--- config.mk ---
export PLATFORM = ihp-sg13g2
export DESIGN_NAME = mestre_i2c
export DESIGN_NICKNAME = d
export VERILOG_FILES = /design/src/rtl/i2c_pkg.sv /design/src/rtl/divisor_scl.sv /design/src/rtl/mestre_i2c.sv
export SDC_FILE = /design/constraint.sdc
export NUM_CORES = 1
export LEC_CHECK = 0
export ABC_AREA = 1
export CAP_MARGIN = 40
export CORE_MARGIN = 18
export CORE_UTILIZATION = 51
export CTS_BUF_LIST = sg13g2_buf_8
export DETAILED_ROUTE_END_ITERATION = 8
export DONT_BUFFER_PORTS = 1
export PLACE_DENSITY = 0.68
export SLEW_MARGIN = 40
export SYNTH_ARGS = -nofsm -noshare
export SYNTH_HDL_FRONTEND = slang
export SYNTH_SLANG_ARGS = --single-unit
--- constraint.sdc ---
create_clock -name clk -period 1.4 [get_ports clk]
set_clock_uncertainty 0.15 [all_clocks]
set_input_delay 0.07 -clock clk [delete_from_list [all_inputs] [get_ports clk]]
set_output_delay 0.07 -clock clk [all_outputs]
set_load 0.005 [all_outputs]
--- src/rtl/i2c_pkg.sv ---
// Shared types and constants for the single-byte I2C master (mestre_i2c).
package i2c_pkg;

    localparam int I2C_ADDR_W = 7;
    localparam int I2C_BYTE_W = 8;

    localparam logic OP_ESCRITA = 1'b0;
    localparam logic OP_LEITURA = 1'b1;

    typedef enum logic [2:0] {
        OCIOSO   = 3'd0,
        START    = 3'd1,
        ENDERECO = 3'd2,
        ACK_END  = 3'd3,
        DADO     = 3'd4,
        ACK_DADO = 3'd5,
        STOP     = 3'd6,
        FIM      = 3'd7
    } estado_t;

    // Open-drain style: a 0 bit is sent by pulling the line low.
    function automatic logic sda_puxa(input logic bit_v);
        return ~bit_v;
    endfunction

endpackage

--- src/rtl/divisor_scl.sv ---
// Quarter-period tick generator for the I2C master; the counter only runs while enabled
// and can be frozen at zero (clock stretching) through i_hold.
module divisor_scl #(
    parameter int DIV_QUARTO = 3
) (
    input  logic clk,
    input  logic reset,
    input  logic i_enable,
    input  logic i_hold,
    output logic o_tick
);

    localparam int CW = $clog2(DIV_QUARTO);
    localparam logic [CW-1:0] ULTIMO = CW'(DIV_QUARTO - 1);

    logic [CW-1:0] r_cnt;

    // Quarter counter: cleared while idle, parked at zero while held.
    always_ff @(posedge clk or posedge reset) begin
        if (reset) begin
            r_cnt <= {CW{1'b0}};
        end else if (!i_enable) begin
            r_cnt <= {CW{1'b0}};
        end else if (i_hold && (r_cnt == {CW{1'b0}})) begin
            r_cnt <= {CW{1'b0}};
        end else if (r_cnt == ULTIMO) begin
            r_cnt <= {CW{1'b0}};
        end else begin
            r_cnt <= r_cnt + CW'(1);
        end
    end

    assign o_tick = i_enable && (r_cnt == ULTIMO);

endmodule

--- src/rtl/mestre_i2c.sv ---
// Single-byte I2C master: START, address+R/W, ACK, one data byte, ACK/NACK, STOP.
// Optional clock stretching on scl_in is enabled with the I2C_CLOCK_STRETCH_EN macro.
module mestre_i2c
    import i2c_pkg::*;
#(
    parameter int DIV_QUARTO = 3
) (
    input  logic                  clk,
    input  logic                  reset,
    input  logic                  inicio,
    input  logic [I2C_ADDR_W-1:0] endereco,
    input  logic                  operacao,
    input  logic [I2C_BYTE_W-1:0] dado_escrita,
    output logic [I2C_BYTE_W-1:0] dado_lido,
    output logic                  ocupado,
    output logic                  pronto,
    output logic                  nack,
    output logic                  scl,
    output logic                  sda_oe,
    input  logic                  sda_in,
    input  logic                  scl_in
);

    estado_t               r_estado;
    logic [1:0]            r_q;
    logic [2:0]            r_bit;
    logic [I2C_BYTE_W-1:0] r_shift;
    logic [I2C_BYTE_W-1:0] r_dw;
    logic [I2C_BYTE_W-1:0] r_dado_lido;
    logic                  r_op;
    logic                  r_scl;
    logic                  r_sda_oe;
    logic                  r_ocupado;
    logic                  r_pronto;
    logic                  r_nack;
    logic                  w_tick;
    logic                  w_hold;

`ifdef I2C_CLOCK_STRETCH_EN
    // A slave holding scl low freezes the quarter counter at the start of a high quarter.
    assign w_hold = r_scl & ~scl_in;
`else
    logic w_scl_in_unused;
    assign w_scl_in_unused = scl_in;
    assign w_hold          = 1'b0;
`endif

    divisor_scl #(
        .DIV_QUARTO (DIV_QUARTO)
    ) u_divisor (
        .clk      (clk),
        .reset    (reset),
        .i_enable (r_ocupado),
        .i_hold   (w_hold),
        .o_tick   (w_tick)
    );

    // Transaction sequencer; every bus change is made on the tick that ends the current quarter.
    always_ff @(posedge clk or posedge reset) begin
        if (reset) begin
            r_estado    <= OCIOSO;
            r_q         <= 2'd0;
            r_bit       <= 3'd0;
            r_shift     <= 8'h00;
            r_dw        <= 8'h00;
            r_dado_lido <= 8'h00;
            r_op        <= 1'b0;
            r_scl       <= 1'b1;
            r_sda_oe    <= 1'b0;
            r_ocupado   <= 1'b0;
            r_pronto    <= 1'b0;
            r_nack      <= 1'b0;
        end else begin
            case (r_estado)
                OCIOSO, FIM: begin
                    r_pronto <= 1'b0;
                    if (inicio) begin
                        r_op      <= operacao;
                        r_dw      <= dado_escrita;
                        r_shift   <= {endereco, operacao};
                        r_nack    <= 1'b0;
                        r_ocupado <= 1'b1;
                        r_estado  <= START;
                        r_q       <= 2'd0;
                        r_bit     <= 3'd0;
                        r_scl     <= 1'b1;
                        r_sda_oe  <= 1'b0;
                    end else begin
                        r_estado <= OCIOSO;
                    end
                end
                START: begin
                    if (w_tick) begin
                        if (r_q == 2'd0) begin
                            r_q      <= 2'd1;
                            r_sda_oe <= 1'b1;
                        end else begin
                            r_estado <= ENDERECO;
                            r_q      <= 2'd0;
                            r_bit    <= 3'd0;
                            r_scl    <= 1'b0;
                            r_sda_oe <= sda_puxa(r_shift[7]);
                        end
                    end
                end
                ENDERECO, ACK_END, DADO, ACK_DADO: begin
                    if (w_tick) begin
                        case (r_q)
                            2'd0: r_q <= 2'd1;
                            2'd1: begin
                                r_q   <= 2'd2;
                                r_scl <= 1'b1;
                            end
                            2'd2: begin
                                r_q <= 2'd3;
                                if (r_estado == DADO && r_op == OP_LEITURA) begin
                                    r_shift <= {r_shift[6:0], sda_in};
                                end else if (r_estado == ACK_END ||
                                             (r_estado == ACK_DADO && r_op == OP_ESCRITA)) begin
                                    r_nack <= r_nack | sda_in;
                                end
                            end
                            default: begin
                                r_q   <= 2'd0;
                                r_scl <= 1'b0;
                                case (r_estado)
                                    ENDERECO: begin
                                        if (r_bit == 3'd7) begin
                                            r_estado <= ACK_END;
                                            r_sda_oe <= 1'b0;
                                        end else begin
                                            r_bit    <= r_bit + 3'd1;
                                            r_shift  <= {r_shift[6:0], 1'b0};
                                            r_sda_oe <= sda_puxa(r_shift[6]);
                                        end
                                    end
                                    ACK_END: begin
                                        if (r_nack) begin
                                            r_estado <= STOP;
                                            r_sda_oe <= 1'b1;
                                        end else begin
                                            r_estado <= DADO;
                                            r_bit    <= 3'd0;
                                            if (r_op == OP_LEITURA) begin
                                                r_shift  <= 8'h00;
                                                r_sda_oe <= 1'b0;
                                            end else begin
                                                r_shift  <= r_dw;
                                                r_sda_oe <= sda_puxa(r_dw[7]);
                                            end
                                        end
                                    end
                                    DADO: begin
                                        if (r_bit == 3'd7) begin
                                            r_estado <= ACK_DADO;
                                            r_sda_oe <= 1'b0;
                                        end else if (r_op == OP_LEITURA) begin
                                            r_bit    <= r_bit + 3'd1;
                                            r_sda_oe <= 1'b0;
                                        end else begin
                                            r_bit    <= r_bit + 3'd1;
                                            r_shift  <= {r_shift[6:0], 1'b0};
                                            r_sda_oe <= sda_puxa(r_shift[6]);
                                        end
                                    end
                                    default: begin
                                        r_estado <= STOP;
                                        r_sda_oe <= 1'b1;
                                        if (r_op == OP_LEITURA) begin
                                            r_dado_lido <= r_shift;
                                        end
                                    end
                                endcase
                            end
                        endcase
                    end
                end
                STOP: begin
                    if (w_tick) begin
                        case (r_q)
                            2'd0: begin
                                r_q   <= 2'd1;
                                r_scl <= 1'b1;
                            end
                            2'd1: begin
                                r_q      <= 2'd2;
                                r_sda_oe <= 1'b0;
                            end
                            default: begin
                                r_q       <= 2'd0;
                                r_estado  <= FIM;
                                r_ocupado <= 1'b0;
                                r_pronto  <= 1'b1;
                            end
                        endcase
                    end
                end
                default: r_estado <= OCIOSO;
            endcase
        end
    end

    assign dado_lido = r_dado_lido;
    assign ocupado   = r_ocupado;
    assign pronto    = r_pronto;
    assign nack      = r_nack;
    assign scl       = r_scl;
    assign sda_oe    = r_sda_oe;

endmodule

==> run summary, run 1 <==
Outcome -> finished, final reports clean
I/O pin count -> 34
Layout net count -> 390
Worst-Margin Slew -> 0.220 ns
Avg WL per Cell -> 21.4 um
Vias in the first global route -> 2186
Final WL -> 7850 um
Metal2 wire length -> 4090 um
Die width -> 126 um
Initial antenna violation count -> 0
Post-Syn Instances -> 302
Die H -> 126 um
Residual DRC count -> 0
Cell Rows -> 23
Avg Inst Size Synth -> 13.6 um^2
Final hold violations -> 0
CTS Buffer Depth -> 2
YS warnings -> 1
Worst-skew pair later-pin latency -> 0.17 ns
GPL Wtd Cong -> 0.475
Yosys reg bits -> 40
Via density per instance -> 5.72
Clk pin slew, worst setup/hold paths -> 0.03 ns
PwrDens -> 470 mW/mm^2
Hold/Removal Path Class -> primary input to flop
Overall Power -> 2330 uW
Fin. max-slew vios -> 0
Detailed-route via count -> 2100
First-pass GRT wire length -> 12900 um
Worst Path Max Fanout -> 8
Arr. time, crit path -> 1.24 ns
Final setup fails -> 0
Largest net degree at the start of global routing -> 9
Startpoint types -> flop
CTS sink count -> 40
Total grt overflow -> 0
Well Taps -> 0
Family with the most delay on the worst path -> simple AND/OR/NAND/NOR gates
Post-route cell area -> 0.00496 mm^2
TritonCTS Buffers -> 9
Core area -> 0.00776 mm^2
Crit end category -> flop
Routed wl Metal3 -> 3600 um
Routed length on Metal4 -> 163 um
Cell mode on critical path -> nand2_1
Number of max-cap violations -> 0
Synthesized cell area -> 0.00411 mm^2
All-Layer GR Usage -> 0.0726
Proportion of layout cells with a drive suffix above 1 -> 0.0899
Detail Placement HPWL -> 5960 um
DRT iter0 DRCs -> 135
Max_slew headroom -> 0.912
Slowest stage delay, CP -> 0.23 ns
Max-fanout violation count -> 0
Starting Density -> 0.530
Achievable Freq -> 746 MHz
Htree depth -> 3
VDD IR max -> 4.56 mV
Final period utilization -> 0.957
DRT antenna net count -> 0
Tmin final -> 1.34 ns
Die Footprint -> 0.0158 mm^2
Syn_nets -> 323
Fin util -> 0.639
Critical path class -> flop to flop
Synthesis-to-layout area growth -> 20.5%
Crit-path cells -> buf_1 > nor3_1 > nand2_1 > nand2_1 > nand3_1 > nor2_2 > buf_2 > nand3_1 > nand2_1
Hold_ws -> 0.0174 ns
Worst Path Buf+Inv -> 2
CP max-delay cell -> dfrbpq_2
Distinct cells, synth -> 23
Diodes inserted -> 0
CTS tree -> done
P_leak -> 0.203 uW
First drt pass iteration count -> 4
Seq/Total Area, Yosys -> 0.476
Placed cell areas -> 0.00436 mm^2
Input/output buffers -> 0
Worst endpoint required time -> 1.30 ns
Root Buffer -> buf_8
kinds of logic after synthesis:
kind of cell | share of synthesized area
AND/OR/NAND/NOR | 0.358
flip-flops | 0.476
buffers and inverters | 0.0547
AO/OA/AOI/OAI | 0.0692
multiplexers | 0.0309
XOR/XNOR | 0.0106
synth_stat cells:
master	instances	share of area
buf_8	1	0.0057
nand3b_1	1	0.0031
nor3_1	8	0.018
nor2_2	1	0.0026
dfrbpq_1	40	0.48
nand2_1	104	0.18
a21oi_1	10	0.022
o21ai_1	19	0.042
a22oi_1	2	0.0053
nand2_2	3	0.0079
mux2_1	7	0.031
xnor2_1	3	0.011
nor3_2	1	0.0040
nor2_1	26	0.046
inv_1	26	0.034
buf_1	5	0.0088
nand3_1	33	0.073
and2_1	2	0.0044
nor2b_1	2	0.0044
inv_2	2	0.0035
nand2b_1	3	0.0066
buf_2	1	0.0022
nand4_1	2	0.0053
metal layers:
layer	part of all wire	up-vias	track usage
Metal5	0	-	0
Metal4	0.021	0	0.00182
Metal3	0.46	34	0.119
Metal2	0.52	933	0.176
Metal1	-	1133	-
worst min-delay path, stage by stage:
cell     delay [ns]
a21oi_1        0.06
a21oi_1        0.08
nand3_1        0.04
nand2_1        0.04
flip-flops by register name, summed over array words and instances (netlist names), 2 cells and up:
signal and cells:
dado_lido 8, r_dw 8, r_shift 8, r_bit 3, r_estado 3, r_q 2
u_divisor.r_cnt 2
through the flow:
stage          worst slack (ns)  instances  setup TNS [ns]
2_1_floorplan             0.106        302               0
3_3_place_gp           -0.00975        334         -0.0349
3_5_place_dp            -0.0332        334         -0.0916
4_1_cts                 0.00113        363               0
5_1_grt                -0.00813        367        -0.00955
6_report                 0.0601        367               0
what timing repair did:
action	4_1_cts	5_1_grt
endpoints found under the setup margin	5	17
hold buffers	19	0
hold endpoints to repair	20	0
gates resized for setup	2	6
setup buffers	1	4
pin swaps	1	1
power by group:
part	internal (uW)	switching [uW]
registers	1520	2.52
clock network	471	277
logic	35.7	27.2
total	2020	307
cell type report:
| cell class | count | area, um^2 |
|---|---|---|
| Clock buffer | 9 | 212 |
| Inverter | 28 | 156 |
| Timing Repair Buffer | 63 | 666 |
| Sequential cell | 40 | 1960 |
| Multi-Input combinational cell | 227 | 1960 |
| Fill cell | 408 | 2810 |
worst paths after layout:
check	from	end	slack, ns	cells past startpoint
min in group asynchronous	reset	r_dw[2]	0.39	2
min reg2reg	u_divisor.r_cnt[0]	u_divisor.r_cnt[0]	0.11	1
max reg2reg	r_estado[1]	r_shift[6]	0.06	9
min	sda_in	r_shift[0]	0.02	4
max	r_estado[1]	r_shift[6]	0.06	9
max in group asynchronous	reset	dado_lido[3]	0.34	4
cell usage in the layout (no fill, tap or decap):
cell           instances
mux2_1                 7
nor2b_1                2
dlygate4sd3_1         19
nand2b_1               3
inv_1                 26
nor3_2                 3
a21oi_2                1
nor2_2                 3
buf_1                 35
nor2_1                24
nand2_1              103
buf_8                 10
nand4_1                2
dfrbpq_1              38
and2_1                 2
nand2_2                4
nand3_1               33
nor3_1                 6
o21ai_1               19
nand3b_1               1
xnor2_1                3
a21oi_1                9
inv_2                  2
buf_2                  7
dfrbpq_2               2
a22oi_1                2
buf_4                  1
(Power assumes the default switching activity.)
==> inputs of run 2 (changes only) <==
--- a/config.mk
+++ b/config.mk
@@ -9,7 +9,7 @@
 export CAP_MARGIN = 40
 export CORE_MARGIN = 18
 export CORE_UTILIZATION = 51
-export CTS_BUF_LIST = sg13g2_buf_8
+export CTS_BUF_LIST = sg13g2_buf_2 sg13g2_buf_4 sg13g2_buf_8
 export DETAILED_ROUTE_END_ITERATION = 8
 export DONT_BUFFER_PORTS = 1
 export PLACE_DENSITY = 0.68
==> run 2 against run 1 <==
- maximum frequency shrank 0.20%
- first-iteration DRC count shrank 10%
- flip-flop and latch count is the same
- worst hold slack gained 0.095 ns
- register-to-register slack is essentially flat
- sequential share of layout area grew 0.32 points
- critical path depth is the same
- combinational power grew 1%
- cell area shrank 0.81%
- critical endpoint unchanged
==> run summary, run 2 (same netlist as run 1, synthesis figures left out) <==
Outcome -> finished, final reports clean
Number of max-cap violations -> 0
Pint -> 1780 uW
Tmin final -> 1.34 ns
Final period utilization -> 0.959
Fin. max-slew vios -> 0
Proportion of layout cells with a drive suffix above 1 -> 0.0941
Critical Path Start -> r_estado[1]
CP max-delay cell -> dfrbpq_2
Filler Cell Count -> 419
Die H -> 126 um
First drt pass iteration count -> 4
Core area -> 0.00776 mm^2
Switching part of the total -> 0.133
Max-fanout violation count -> 0
Synthesis-to-layout area growth -> 19.5%
Worst-Margin Slew -> 0.213 ns
Die Footprint -> 0.0158 mm^2
Startpoint types -> flop
Slowest stage delay, CP -> 0.23 ns
Cell mode on critical path -> nand2_1
Final setup fails -> 0
DRT antenna net count -> 0
PwrDens -> 418 mW/mm^2
CTS Buffer Depth -> 2
Diodes inserted -> 0
Hold_ws -> 0.112 ns
Clk pwr share -> 0.233
Worst Path Max Fanout -> 8
Detailed-route via count -> 2114
Reg2reg start -> r_estado[1]
Sequential power share -> 0.736
Clk pin slew, worst setup/hold paths -> 0.05 ns
Layout net count -> 395
Max_slew headroom -> 0.915
Crit-path cells -> buf_1 > nor3_1 > nand2_1 > nand2_1 > nand3_1 > nor2_2 > buf_2 > nand3_1 > nand2_1
Final WL -> 7960 um
Final hold violations -> 0
Via density per instance -> 5.68
Achievable Freq -> 745 MHz
Total grt overflow -> 0
Most frequent cells in the layout -> nand2_1 (102), buf_1 (39), dfrbpq_1 (38)
Worst endpoint required time -> 1.36 ns
VDD IR max -> 7.15 mV
RSZ-0062 raised after global routing -> true
Well Taps -> 0
Vias in the first global route -> 2201
Largest net degree at the start of global routing -> 9
TritonCTS Buffers -> 9
Critical path class -> flop to flop
GPL Wtd Cong -> 0.475
Commonest non-fill, non-tap cell in the layout -> nand2_1
Arr. time, crit path -> 1.30 ns
Fin util -> 0.633
Dpl ws -> -0.0332 ns
Hold/Removal Path Class -> flop to flop
Total net switching power -> 273 uW
CTS tree -> done
Worst hold start -> u_divisor.r_cnt[0]
All-Layer GR Usage -> 0.0740
DRT iter0 DRCs -> 121
Crit end category -> flop
I/O pin count -> 34
Residual DRC count -> 0
Final setup margin -> 0.0575 ns
Root Buffer -> buf_4
Htree depth -> 3
Detail Placement HPWL -> 5960 um
Input/output buffers -> 0
Die width -> 126 um
P_leak -> 0.202 uW
Worst-skew pair later-pin latency -> 0.23 ns
Starting Density -> 0.530
First-pass GRT wire length -> 13000 um
Avg WL per Cell -> 21.4 um
Combinational power share -> 0.031
Initial antenna violation count -> 0
Cell Rows -> 23
CTS sink count -> 40
-- run 2: changes by cell type in the layout (fill, tap and decap cells not counted), sizes merged --
cell,change
buf,+5
-- run 2: worst paths after layout --
path | endpoint | slack (ns) | cells past startpoint
setup / recovery | r_shift[6] | 0.06 | 9
hold / removal | u_divisor.r_cnt[0] | 0.11 | 1
setup reg to reg | r_shift[6] | 0.06 | 9
hold reg to reg | u_divisor.r_cnt[0] | 0.11 | 1
max in group asynchronous | dado_lido[3] | 0.39 | 4
min in group asynchronous | r_estado[1] | 0.33 | 2
-- run 2: stage by stage --
step / TNS, ns / cell area (um^2) / power, uW / instances
2_1_floorplan: 0 / 4110 / 1550 / 302
3_3_place_gp: -0.0349 / 4360 / 1560 / 334
3_5_place_dp: -0.0916 / 4360 / 1560 / 334
4_1_cts: 0 / 4830 / 2070 / 364
5_1_grt: -0.0925 / 4920 / 2120 / 372
6_report: 0 / 4920 / 2060 / 372
-- run 2: area by class of cell --
type / instances / area (um^2) / share of cell area
Clock buffer: 9 / 131 / 0.0266
Inverter: 28 / 156 / 0.0317
Multi-Input combinational cell: 227 / 1960 / 0.399
Sequential cell: 40 / 1960 / 0.399
Timing Repair Buffer: 68 / 704 / 0.143
-- run 2: critical path: cells and delay by family (launching register included) --
family | cells | cell delay [ns]
flops | 1 | 0.23
simple gates | 7 | 0.62
buf+inv | 2 | 0.22
-- run 2: power groups by stage --
stage,clock [uW],sequential (uW),combinational (uW)
global placement,0,1530,28.2
CTS,493,1510,62.5
detailed placement,0,1530,28.8
finish,478,1510,63.6
global route,543,1510,68.7
floorplan,0,1530,17.0
-- run 2: timing repair --
action | 4_1_cts | 5_1_grt
endpoints found under the setup margin | 10 | 15
setup buffers | 2 | 8
resized for setup | 3 | 7
pin swaps | 1 | 1
cloned | 0 | 0
hold endpoints to repair | 24 | 0
hold buffers | 19 | 0
-- run 2: layer usage --
layer | wire, um | up-vias | track usage
Metal5 | 0 | - | 0
Metal2 | 4230 | 937 | 0.185
Metal1 | - | 1147 | -
Metal4 | 116 | 0 | 0
Metal3 | 3610 | 30 | 0.119
==> inputs of run 3 (changes only) <==
--- a/config.mk
+++ b/config.mk
@@ -12,7 +12,8 @@
 export CTS_BUF_LIST = sg13g2_buf_2 sg13g2_buf_4 sg13g2_buf_8
 export DETAILED_ROUTE_END_ITERATION = 8
 export DONT_BUFFER_PORTS = 1
-export PLACE_DENSITY = 0.68
+export MAX_ROUTING_LAYER = Metal4
+export PLACE_DENSITY = 0.66
 export SLEW_MARGIN = 40
 export SYNTH_ARGS = -nofsm -noshare
 export SYNTH_HDL_FRONTEND = slang
==> run 3 against run 2 <==
- cell area up 0.52%
- routed wire length is 1.9% lower
- non-clock buffer count fell by 3
- global-route usage is 2.6 points higher
- via count is 0.57% higher
- count of clock-buffer cells in the layout did not move
- critical path depth up 1
- maximum frequency is 0.20% higher
- combinational power increased by 2%
- register-to-register slack about the same
- total power is 0.37% higher
- clock power rose by 1%
- critical endpoint unchanged
- highest routed layer unchanged
==> run summary, run 3 (same netlist as run 1, synthesis figures left out) <==
Worst Hold Depth -> 1
Setup_tns -> 0 ns
Largest net degree at the start of global routing -> 9
Filler Cell Count -> 426
Final hold violations -> 0
GPL Wtd Cong -> 0.589
Commonest non-fill, non-tap cell in the layout -> nand2_1
Worst-skew pair later-pin latency -> 0.23 ns
Number of max-cap violations -> 0
Hold/Removal Path Class -> flop to flop
Worst endpoint required time -> 1.36 ns
Fin. max-slew vios -> 0
Critical Path Start -> r_estado[1]
Outcome -> finished, final reports clean
Proportion of layout cells with a drive suffix above 1 -> 0.125
Root Buffer -> buf_4
Well Taps -> 0
Arr. time, crit path -> 1.30 ns
Routed length on Metal4 -> 168 um
Register-to-Register Path Depth -> 10
Cell mode on critical path -> nand2_1
First drt pass iteration count -> 4
Avg WL per Cell -> 21.2 um
I/O pin count -> 34
Initial antenna violation count -> 0
Vias in the first global route -> 2153
TritonCTS Buffers -> 9
PwrDens -> 418 mW/mm^2
Most frequent cells in the layout -> nand2_1 (100), dfrbpq_1 (38), nand3_1 (33)
Max_slew headroom -> 0.917
Crit-path cells -> inv_1 > nand2_1 > nand2_2 > buf_4 > nor3_2 > nor2b_1 > nor2_2 > buf_2 > nand3_1 > nand2_1
Detailed-route via count -> 2126
Cell Rows -> 23
CTS Buffer Depth -> 2
Layout net count -> 392
Reg2reg start -> r_estado[1]
Startpoint types -> flop
Worst-Margin Slew -> 0.207 ns
Placed cell areas -> 0.00436 mm^2
Tmin final -> 1.34 ns
Core area -> 0.00776 mm^2
Post-route cell area -> 0.00494 mm^2
P_leak -> 0.200 uW
First-pass GRT wire length -> 12600 um
Routed wl Metal3 -> 3530 um
Via density per instance -> 5.76
DRT iter0 DRCs -> 127
Detail Placement HPWL -> 5840 um
CTS tree -> done
Die width -> 126 um
Residual DRC count -> 0
Slowest stage delay, CP -> 0.24 ns
Final setup fails -> 0
RSZ-0062 raised after global routing -> true
Achievable Freq -> 746 MHz
All-Layer GR Usage -> 0.0995
Worst hold start -> u_divisor.r_cnt[0]
Final WL -> 7810 um
DRT antenna net count -> 0
Max-fanout violation count -> 0
Die H -> 126 um
Metal2 wire length -> 4110 um
Final period utilization -> 0.957
Worst flop-to-flop path endpoint -> r_shift[6]
VDD IR max -> 6.08 mV
Die Footprint -> 0.0158 mm^2
Total grt overflow -> 0
Crit end category -> flop
Htree depth -> 3
Synthesis-to-layout area growth -> 20.2%
R2r setup slk -> 0.06 ns
Worst Path Max Fanout -> 7
Diodes inserted -> 0
Hold Path Sink -> u_divisor.r_cnt[0]
Input/output buffers -> 0
CTS sink count -> 40
Starting Density -> 0.530
CP max-delay cell -> dfrbpq_2
Clk pin slew, worst setup/hold paths -> 0.04 ns
Critical path class -> flop to flop
-- run 3: worst max-delay path by stage --
stage	to	slack, ns	depth (start not counted)
5_1_grt	r_shift[1]	-0.02	10
6_report	r_shift[6]	0.06	10
3_3_place_gp	r_bit[2]	0.004	10
4_1_cts	r_bit[1]	-0.009	10
2_1_floorplan	r_shift[1]	0.11	8
3_5_place_dp	r_bit[1]	-0.01	10
-- run 3: power by group --
group / switching (uW) / internal, uW / total [uW]
Combinational: 27.4 / 37.6 / 65.1
Sequential: 2.57 / 1510 / 1510
Clock: 249 / 235 / 485
Total: 279 / 1780 / 2060
-- run 3: area by class of cell --
| cell class | count | area, um^2 | share of cell area |
|---|---|---|---|
| clock buffers | 9 | 131 | 0.0264 |
| inverters | 28 | 156 | 0.0316 |
| multi-input cells | 227 | 1990 | 0.402 |
| flip-flops and latches | 40 | 1960 | 0.397 |
| repair buffers | 65 | 706 | 0.143 |
-- run 3: routing by layer --
layer | GRT usage | vias to the layer above | share of wire
Metal5 | - | - | 0
Metal4 | 0 | 0 | 0.022
Metal3 | 0.111 | 39 | 0.45
Metal2 | 0.184 | 947 | 0.53
Metal1 | - | 1140 | -
-- run 3: critical path, delay by kind of cell, from the launching register on --
family                 cells  cell delay (ns)
flip-flops                 1             0.24
AND/OR/NAND/NOR            7             0.54
buffers and inverters      3             0.30
-- run 3: timing repair --
item / CTS / global route
endpoints found under the setup margin: 10 / 29
hold endpoints to repair: 21 / 3
resized for setup: 1 / 20
setup buffers: 0 / 8
hold buffers: 19 / 1
pin swaps: 1 / 6
-- run 3: per-stage QoR --
step           utilization  setup WS (ns)  total power [uW]  hold slack [ns]  instances
2_1_floorplan            -          0.106              1550           0.0194        302
3_3_place_gp         0.562        0.00439              1560           0.0216        333
3_5_place_dp         0.562        -0.0102              1560           0.0256        333
4_1_cts              0.619       -0.00880              2070          0.00595        361
5_1_grt              0.637        -0.0243              2130            0.118        369
6_report             0.637         0.0601              2060            0.107        369
